### config.mk
export PLATFORM = ihp-sg13g2
export DESIGN_NAME = ether_frame_parser
export DESIGN_NICKNAME = d
export VERILOG_FILES = /design/src/rtl/ether_frame_parser.sv
export SDC_FILE = /design/constraint.sdc
export NUM_CORES = 1
export LEC_CHECK = 0
export ABC_AREA = 1
export BUFFER_PORTS_ARGS = -buffer_cell sg13g2_buf_1
export CAP_MARGIN = 20
export CORE_ASPECT_RATIO = 1.25
export CORE_MARGIN = 20
export CORE_UTILIZATION = 55
export DETAILED_ROUTE_END_ITERATION = 10
export PLACE_DENSITY = 0.8
export SETUP_SLACK_MARGIN = 0.4
export SLEW_MARGIN = 10
export SYNTH_ARGS = -nofsm -noshare
export SYNTH_HDL_FRONTEND = slang
export SYNTH_SLANG_ARGS = --single-unit
### constraint.sdc
create_clock -name clk -period 3.4 [get_ports clk]
set_input_delay 0.51 -clock clk [delete_from_list [all_inputs] [get_ports clk]]
set_output_delay 0.51 -clock clk [all_outputs]
set_load 0.005 [all_outputs]
### src/rtl/ether_frame_parser.sv
// ---------------------------------------------------------------------------
// ether_frame_parser
//
// Receive-side Ethernet header parser for a 32-bit AXI-stream frame. Captures
// the L2/L3 header fields needed by the ACL rule matcher and counts the frame
// length. It also classifies each frame as IPv4, TCP, runt or oversize, and
// presents one result per frame on a valid/ready handshake. While a result is
// waiting to be taken, the input stream is held off.
//
// Ports
//   clk            system clock, rising edge
//   rst            asynchronous active-low reset
//   i_rxd_tvalid   stream beat valid
//   i_rxd_tdata    stream beat data, big-endian (first byte in [31:24])
//   i_rxd_tlast    last beat of frame
//   o_rxd_tready   parser can accept a beat
//   o_hdr_valid    result fields valid
//   i_hdr_ready    downstream accepts the result
//   o_dst_mac      destination MAC
//   o_src_mac      source MAC
//   o_ethertype    Ethertype
//   o_ip_proto     IPv4 protocol byte
//   o_src_ip       IPv4 source address
//   o_dst_ip       IPv4 destination address
//   o_word_count   beats in the frame including tlast, saturating
//   o_is_ipv4      Ethertype == 0x0800
//   o_is_tcp       IPv4 and protocol == 0x06
//   o_runt         word count below MIN_WORDS
//   o_oversize     word count above MAX_WORDS
//   o_hdr_short    tlast arrived before beat 8
// ---------------------------------------------------------------------------
module ether_frame_parser #(
    parameter int MAX_WORDS = 380,
    parameter int MIN_WORDS = 16,
    parameter int CNT_W     = 16
) (
    input  logic             clk,
    input  logic             rst,
    input  logic             i_rxd_tvalid,
    input  logic [31:0]      i_rxd_tdata,
    input  logic             i_rxd_tlast,
    output logic             o_rxd_tready,
    output logic             o_hdr_valid,
    input  logic             i_hdr_ready,
    output logic [47:0]      o_dst_mac,
    output logic [47:0]      o_src_mac,
    output logic [15:0]      o_ethertype,
    output logic [7:0]       o_ip_proto,
    output logic [31:0]      o_src_ip,
    output logic [31:0]      o_dst_ip,
    output logic [CNT_W-1:0] o_word_count,
    output logic             o_is_ipv4,
    output logic             o_is_tcp,
    output logic             o_runt,
    output logic             o_oversize,
    output logic             o_hdr_short
);

    localparam logic [1:0] ST_HDR     = 2'd0;
    localparam logic [1:0] ST_PAYLOAD = 2'd1;
    localparam logic [1:0] ST_RESULT  = 2'd2;

    localparam logic [CNT_W-1:0] MIN_C      = CNT_W'(MIN_WORDS);
    localparam logic [CNT_W-1:0] MAX_C      = CNT_W'(MAX_WORDS);
    localparam logic [CNT_W-1:0] HDR_LAST_C = CNT_W'(8);

    // ------------------------------------------------------------------
    // Helper functions
    // ------------------------------------------------------------------
    function automatic logic [CNT_W-1:0] sat_inc(input logic [CNT_W-1:0] v);
        return (&v) ? v : v + CNT_W'(1);
    endfunction

    function automatic logic f_is_ipv4(input logic [15:0] etype);
        return etype == 16'h0800;
    endfunction

    function automatic logic f_is_tcp(input logic [15:0] etype, input logic [7:0] proto);
        return f_is_ipv4(etype) && (proto == 8'h06);
    endfunction

    function automatic logic f_runt(input logic [CNT_W-1:0] wc);
        return wc < MIN_C;
    endfunction

    function automatic logic f_oversize(input logic [CNT_W-1:0] wc);
        return wc > MAX_C;
    endfunction

    // ------------------------------------------------------------------
    // Control and working registers
    // ------------------------------------------------------------------
    logic [1:0]       state_q, state_d;
    logic [CNT_W-1:0] cnt_q, cnt_d;
    logic             tready_q, tready_d;
    logic             hvalid_q, hvalid_d;

    logic [47:0]      dst_mac_q, dst_mac_d;
    logic [47:0]      src_mac_q, src_mac_d;
    logic [15:0]      etype_q, etype_d;
    logic [7:0]       proto_q, proto_d;
    logic [31:0]      src_ip_q, src_ip_d;
    logic [31:0]      dst_ip_q, dst_ip_d;

    // Result registers, loaded once per frame when tlast is accepted
    logic [47:0]      res_dst_mac_q;
    logic [47:0]      res_src_mac_q;
    logic [15:0]      res_etype_q;
    logic [7:0]       res_proto_q;
    logic [31:0]      res_src_ip_q;
    logic [31:0]      res_dst_ip_q;
    logic [CNT_W-1:0] res_wc_q;
    logic             res_ipv4_q;
    logic             res_tcp_q;
    logic             res_runt_q;
    logic             res_over_q;
    logic             res_short_q;

    logic beat_acc;
    logic last_acc;

    // cnt_q is the index n of the beat currently offered on the stream.
    assign beat_acc = i_rxd_tvalid & tready_q;
    assign last_acc = beat_acc & i_rxd_tlast;

    // ------------------------------------------------------------------
    // Next-state, beat counting and header capture
    // ------------------------------------------------------------------
    always_comb begin
        state_d   = state_q;
        cnt_d     = cnt_q;
        dst_mac_d = dst_mac_q;
        src_mac_d = src_mac_q;
        etype_d   = etype_q;
        proto_d   = proto_q;
        src_ip_d  = src_ip_q;
        dst_ip_d  = dst_ip_q;

        case (state_q)
            ST_HDR: begin
                if (beat_acc) begin
                    cnt_d = sat_inc(cnt_q);
                    if (i_rxd_tlast) begin
                        state_d = ST_RESULT;
                    end else begin
                        // The tlast beat never contributes header fields, so
                        // a frame ending on beat 8 still reports dst_ip[15:0]=0.
                        case (cnt_q)
                            CNT_W'(0): dst_mac_d[47:16] = i_rxd_tdata;
                            CNT_W'(1): begin
                                dst_mac_d[15:0]  = i_rxd_tdata[31:16];
                                src_mac_d[47:32] = i_rxd_tdata[15:0];
                            end
                            CNT_W'(2): src_mac_d[31:0]  = i_rxd_tdata;
                            CNT_W'(3): etype_d          = i_rxd_tdata[31:16];
                            CNT_W'(5): proto_d          = i_rxd_tdata[7:0];
                            CNT_W'(6): src_ip_d[31:16]  = i_rxd_tdata[15:0];
                            CNT_W'(7): begin
                                src_ip_d[15:0]  = i_rxd_tdata[31:16];
                                dst_ip_d[31:16] = i_rxd_tdata[15:0];
                            end
                            CNT_W'(8): dst_ip_d[15:0]   = i_rxd_tdata[31:16];
                            default: ;
                        endcase
                        if (cnt_q == HDR_LAST_C) begin
                            state_d = ST_PAYLOAD;
                        end
                    end
                end
            end
            ST_PAYLOAD: begin
                if (beat_acc) begin
                    cnt_d = sat_inc(cnt_q);
                    if (i_rxd_tlast) begin
                        state_d = ST_RESULT;
                    end
                end
            end
            ST_RESULT: begin
                if (i_hdr_ready) begin
                    state_d   = ST_HDR;
                    cnt_d     = '0;
                    dst_mac_d = '0;
                    src_mac_d = '0;
                    etype_d   = '0;
                    proto_d   = '0;
                    src_ip_d  = '0;
                    dst_ip_d  = '0;
                end
            end
            default: begin
                state_d = ST_HDR;
                cnt_d   = '0;
            end
        endcase

        // Registered handshake outputs follow the next state, so tready drops
        // on the same edge that accepts tlast and returns on the edge that
        // completes the result handshake.
        tready_d = (state_d != ST_RESULT);
        hvalid_d = (state_d == ST_RESULT);
    end

    // ------------------------------------------------------------------
    // Control and working field registers
    // ------------------------------------------------------------------
    always_ff @(posedge clk or negedge rst) begin
        if (!rst) begin
            state_q   <= ST_HDR;
            cnt_q     <= '0;
            tready_q  <= 1'b0;
            hvalid_q  <= 1'b0;
            dst_mac_q <= '0;
            src_mac_q <= '0;
            etype_q   <= '0;
            proto_q   <= '0;
            src_ip_q  <= '0;
            dst_ip_q  <= '0;
        end else begin
            state_q   <= state_d;
            cnt_q     <= cnt_d;
            tready_q  <= tready_d;
            hvalid_q  <= hvalid_d;
            dst_mac_q <= dst_mac_d;
            src_mac_q <= src_mac_d;
            etype_q   <= etype_d;
            proto_q   <= proto_d;
            src_ip_q  <= src_ip_d;
            dst_ip_q  <= dst_ip_d;
        end
    end

    // ------------------------------------------------------------------
    // Result registers: stable from tlast acceptance until the next frame ends
    // ------------------------------------------------------------------
    always_ff @(posedge clk or negedge rst) begin
        if (!rst) begin
            res_dst_mac_q <= '0;
            res_src_mac_q <= '0;
            res_etype_q   <= '0;
            res_proto_q   <= '0;
            res_src_ip_q  <= '0;
            res_dst_ip_q  <= '0;
            res_wc_q      <= '0;
            res_ipv4_q    <= 1'b0;
            res_tcp_q     <= 1'b0;
            res_runt_q    <= 1'b0;
            res_over_q    <= 1'b0;
            res_short_q   <= 1'b0;
        end else if (last_acc) begin
            res_dst_mac_q <= dst_mac_q;
            res_src_mac_q <= src_mac_q;
            res_etype_q   <= etype_q;
            res_proto_q   <= proto_q;
            res_src_ip_q  <= src_ip_q;
            res_dst_ip_q  <= dst_ip_q;
            res_wc_q      <= cnt_d;
            res_ipv4_q    <= f_is_ipv4(etype_q);
            res_tcp_q     <= f_is_tcp(etype_q, proto_q);
            res_runt_q    <= f_runt(cnt_d);
            res_over_q    <= f_oversize(cnt_d);
            res_short_q   <= (cnt_q < HDR_LAST_C);
        end
    end

    assign o_rxd_tready = tready_q;
    assign o_hdr_valid  = hvalid_q;
    assign o_dst_mac    = res_dst_mac_q;
    assign o_src_mac    = res_src_mac_q;
    assign o_ethertype  = res_etype_q;
    assign o_ip_proto   = res_proto_q;
    assign o_src_ip     = res_src_ip_q;
    assign o_dst_ip     = res_dst_ip_q;
    assign o_word_count = res_wc_q;
    assign o_is_ipv4    = res_ipv4_q;
    assign o_is_tcp     = res_tcp_q;
    assign o_runt       = res_runt_q;
    assign o_oversize   = res_over_q;
    assign o_hdr_short  = res_short_q;

endmodule

Word level (Yosys, flattened, before mapping)
Cells that the tools add are included.
{"block": "word_totals", "regBits": 409, "output_inout_bits": 207, "word_cells": 113}
{"block": "classes", "add_sub_neg": 1, "n_lt_le_gt_ge": 3, "eq_ne": 24, "muxes": 43, "n_bitwise": 2, "reduce_logical": 14}
{"operator": "$mux W48", "n": 5}
{"operator": "$mux W32", "n": 7}
{"operator": "$mux W16", "n": 13}
{"operator": "$pmux W48 S2", "n": 2}
{"operator": "$pmux W32 S2", "n": 2}
{"operator": "$pmux W16 S2", "n": 2}
{"operator": "$eq A16 B3 Y1 const B", "n": 3}
{"operator": "$reduce_and A5 Y1", "n": 8}
{"operator": "$eq A16 B2 Y1 const B", "n": 2}
{"operator": "$mux W8", "n": 4}
{"operator": "$add A16 B1 Y16 const B", "n": 1}
{"operator": "$eq A16 B1 Y1 const B", "n": 1}
{"operator": "$eq A16 B12 Y1 const B", "n": 1}
{"operator": "$eq A16 B4 Y1 const B", "n": 1}
{"operator": "$gt A16 B9 Y1 const B", "n": 1}
{"operator": "$logic_not A16 Y1", "n": 1}
{"operator": "$lt A16 B4 Y1 const B", "n": 1}
{"operator": "$lt A16 B5 Y1 const B", "n": 1}
{"operator": "$pmux W8 S2", "n": 1}
{"operator": "$reduce_and A16 Y1", "n": 1}
{"operator": "$ne A2 B1 Y1 const B", "n": 7}
{"operator": "$mux W2", "n": 6}
{"operator": "$ne A2 B2 Y1 const B", "n": 5}
{"operator": "$eq A8 B3 Y1 const B", "n": 1}
{"operator": "other kinds (8)", "n": 10}

Longest topological paths before layout
{"block": "depth", "word_depth": 6, "ltp_mapped": 15, "ltp_nobuf": 14}

Worst setup path after synthesis
No wires, ideal clock.
{"block": "synth_path", "kind": "input port to flip-flop", "from": "input port i_rxd_tvalid", "to": "register res_runt_q, in the netlist o_runt", "t_arrival_ns": 1.517, "slack_ns": 1.766, "cell_stages": 12, "n_path_buf": 1, "cell_sequence": "nand2_1 > buf_4 > inv_2 > nand3_1 > nor3_2 > nand3_1 > nand2_1 > nor2_1 > or2_2 > nor2_2 > nand3_1 > nand2_2"}
{"block": "synth_between", "elab_chain_len": 4, "word_cells_on_any_way": 5}
{"item": "start: declaration", "line_no": "39", "source": "input logic i_rxd_tvalid,"}
{"item": "$and A1 B1 Y1", "line_no": "123", "source": "assign beat_acc = i_rxd_tvalid & tready_q;"}
{"item": "$mux W16", "line_no": "141, 172"}
{"item": "$pmux W16 S2", "line_no": "139", "source": "case (state_q)"}
{"item": "via cnt_d[13]", "line_no": "94", "source": "logic [CNT_W-1:0] cnt_q, cnt_d;"}
{"item": "$lt A16 B5 Y1", "line_no": "83", "source": "return wc < MIN_C;"}
{"item": "end signal: assignment", "line_no": "260", "source": "res_runt_q <= f_runt(cnt_d);"}
{"item": "end: declaration", "line_no": "115", "source": "logic res_runt_q;"}
The timed path passes the listed nets, and every way through them passes these cells.
A chain may end at the register's enable or synchronous reset.

==> impl_metrics.env <==
export IMPL_grt_util_all_layers_pct=10.6
export IMPL_post_drt_wl_per_cell_um=31.3
export IMPL_via_per_inst=6.25
export IMPL_power_leakage_nw=1420
export IMPL_critical_path_required_ps=3590
export IMPL_core_area_um2=53700
export IMPL_clk_pin_slew_ps=30
export IMPL_dp_slack_ps=1100
export IMPL_io_pins=244
export IMPL_hold_viol_final=0
export IMPL_rsz0062_at_grt="false"
export IMPL_critPathMaxStageDelay_ps=310
export IMPL_first_global_vias=12200
export IMPL_grt_max_degree=9
export IMPL_post_cts_setup_buffers=0
export IMPL_finalClockSkew_ps=15.2
export IMPL_end_kind="flop"
export IMPL_setup_tns_ps=0
export IMPL_antenna_found_initial=0
export IMPL_clock_sinks=408
export IMPL_cts_root_buf="buf_8"
export IMPL_placed_cells=1880
export IMPL_ys_warn_count=1
export IMPL_dr_wl_metal3_um=26500
export IMPL_ys_types=25
export IMPL_n_tap_cell=0
export IMPL_gp_congestion=0.543
export IMPL_cp_slowest_cell="o21ai_1"
export IMPL_fmax_mhz=466
export IMPL_initial_utilization_pct=55.9
export IMPL_die_area_um2=75000
export IMPL_numCtsBuffers=60
export IMPL_holdCritPathClass="reg2reg"
export IMPL_status="finished clean"
export IMPL_cp_max_fo=8
export IMPL_grt_pass1_wl_um=91600
export IMPL_fin_nets=1979
export IMPL_syn_area_um2=30000
export IMPL_die_x_um=249
export IMPL_use_metal3_pct=16.2
export IMPL_die_y_um=301
export IMPL_syn_inst=1547
export IMPL_final_max_slew_violation_count=0
export IMPL_holdBufCountCts=0
export IMPL_gr_usage_metal4_pct=0.0527
export IMPL_n_antenna_cell=0
export IMPL_path_cells="inv_1, nor2_1, inv_1, o21ai_1, and2_1, buf_1, buf_1, buf_1, nand2_1, o21ai_1"
export IMPL_timing_hold_ws_ps=288
export IMPL_fin_cells=1945
export IMPL_yosysSeqAreaShare_pct=66.6
export IMPL_drtIter0Drc=823
export IMPL_finalCritPeriodShare_pct=63.2
export IMPL_fin_ws_ps=1250
export IMPL_period_minus_slack_ps=2150
export IMPL_place_hpwl_um=47000
export IMPL_crit_buf_inv=5
export IMPL_slew_headroom_pct=82.3
export IMPL_grt_util_metal2_pct=27.2
export IMPL_ir_drop_mv=9.98
export IMPL_vias=12200
export IMPL_setup_viol=0
export IMPL_worstSetupPathType="reg2reg"
export IMPL_drt_metal2_wl_um=32800
export IMPL_clock_latency_ps=350
export IMPL_wirelength_um=60800
export IMPL_rrSetupSlack_ps=1250
export IMPL_firstDrtPassIters=5
export IMPL_synth_area_per_cell_um2=19.4
export IMPL_critical_path_top_delay_family="buffers and inverters"
export IMPL_crit_path_frequent_cell="buf_1"
export IMPL_fp_row_count=68
export IMPL_synthFlopType="dfrbpq_1"
export IMPL_cts_tree="done"
export IMPL_min_path_cells=2
export IMPL_cellPowerDensity_nw_per_um2=472
export IMPL_synthesis_nets=1584
export IMPL_start_kind="flop"
export IMPL_fanout_violations=0
export IMPL_grt_overflow=0
export IMPL_ys_ff_latch=408
export IMPL_cts_htree_levels=3
export IMPL_portBuffers=243
export IMPL_critical_path_depth=10
export IMPL_metal4_length_um=1420
export IMPL_ant_nets=0
export IMPL_final_layout_size_suffix_gt1_share_pct=4.47
export IMPL_area_growth_pct=16.7
export IMPL_clk_path_buf_depth=3
export IMPL_tightest_slew_ps=444
export IMPL_cp_arrival_ps=2340
export IMPL_grt_busiest_layer="Metal2"
export IMPL_cts_resized=0
export IMPL_drc=0
export IMPL_reg2regPathDepth=10
export IMPL_cap_viol_max_count=0
==> power by group <==
part,switching (mW),internal (mW)
Sequential,0.690,9.25
Clock,1.35,2.57
Combinational,1.53,1.14
==> logic make-up (layout without fill, tap and decap cells) <==
kind of cell / after synthesis / after routing / synth area share (%)
AO/OA/AOI/OAI: 314 / 314 / 9.50
buffers and inverters: 251 / 649 / 5.63
flip-flops: 408 / 408 / 66.6
multiplexers: 104 / 104 / 6.28
AND/OR/NAND/NOR: 470 / 470 / 12.0
==> flip-flops by register name, summed over array words and instances (netlist names), 8 cells and up <==
name          flops
dst_mac_q        48
o_dst_mac        48
o_src_mac        48
src_mac_q        48
dst_ip_q         32
o_dst_ip         32
o_src_ip         32
src_ip_q         32
cnt_q            16
etype_q          16
o_ethertype      16
o_word_count     16
o_ip_proto        8
proto_q           8
==> layer usage <==
layer | vias up | part of all wire [%]
Metal5 | - | 0
Metal4 | 0 | 2.3
Metal3 | 247 | 44
Metal2 | 5762 | 54
Metal1 | 6156 | -
==> final timing paths <==
| kind | from | to |
|---|---|---|
| worst max register to register | o_hdr_valid | src_mac_q[44] |
| min in group asynchronous | rst | o_src_mac[45] |
| max in group asynchronous | rst | o_src_ip[2] |
| worst min register to register | dst_ip_q[14] | dst_ip_q[14] |
| worst max-delay path | o_hdr_valid | src_mac_q[44] |
| worst min-delay path | dst_ip_q[14] | dst_ip_q[14] |
==> synthesized netlist by cell type, types with 6 or more instances <==
library cell | n | share of area (%)
a21oi_1 | 164 | 5.0
and2_1 | 7 | 0.21
buf_1 | 47 | 1.1
buf_2 | 28 | 0.85
buf_4 | 9 | 0.44
dfrbpq_1 | 408 | 67
inv_1 | 163 | 3.0
mux2_1 | 104 | 6.3
nand2_1 | 209 | 5.1
nand2_2 | 6 | 0.22
nand2b_1 | 7 | 0.21
nand3_1 | 16 | 0.48
nand4_1 | 7 | 0.25
nor2_1 | 183 | 4.4
nor2b_1 | 12 | 0.36
nor3_1 | 10 | 0.30
o21ai_1 | 148 | 4.5
==> through the flow <==
| step | util, % | cell area, µm² | total power, mW |
|---|---|---|---|
| global route | 65.3 | 35000 | 17.2 |
| global placement | 60.2 | 32300 | 12.5 |
| detailed placement | 60.2 | 32300 | 12.6 |
| floorplan | - | 30000 | 11.2 |
| finish | 65.3 | 35000 | 16.5 |
| CTS | 65.3 | 35000 | 16.6 |
==> area by class of cell <==
type | instances | area (µm²)
Multi-Input combinational cell | 888 | 8350
Sequential cell | 408 | 20000
Timing Repair Buffer | 420 | 3070
Clock buffer | 65 | 2750
Inverter | 164 | 894
Fill cell | 2412 | 18600
==> placed cells by master (no fill, tap or decap), types with 2 or more instances in the layout <==
| master | n |
|---|---|
| nor2_1 | 183 |
| nand2b_1 | 7 |
| nor2b_1 | 12 |
| buf_1 | 413 |
| mux2_1 | 104 |
| nand4_1 | 7 |
| a21oi_1 | 164 |
| dfrbpq_1 | 408 |
| buf_8 | 9 |
| nor2_2 | 4 |
| a22oi_1 | 2 |
| nand2_2 | 6 |
| buf_2 | 6 |
| nand2_1 | 209 |
| nor4_1 | 5 |
| nor3_1 | 10 |
| inv_1 | 163 |
| nand3_1 | 16 |
| o21ai_1 | 148 |
| nor2b_2 | 2 |
| buf_16 | 56 |
| and2_1 | 7 |
==> worst min-delay path, cell delays in order (launching register included) <==
cell and delay, ps:
dfrbpq_1 180, nand2_1 40, o21ai_1 40
Note: power is estimated with default switching activity, not from simulation.
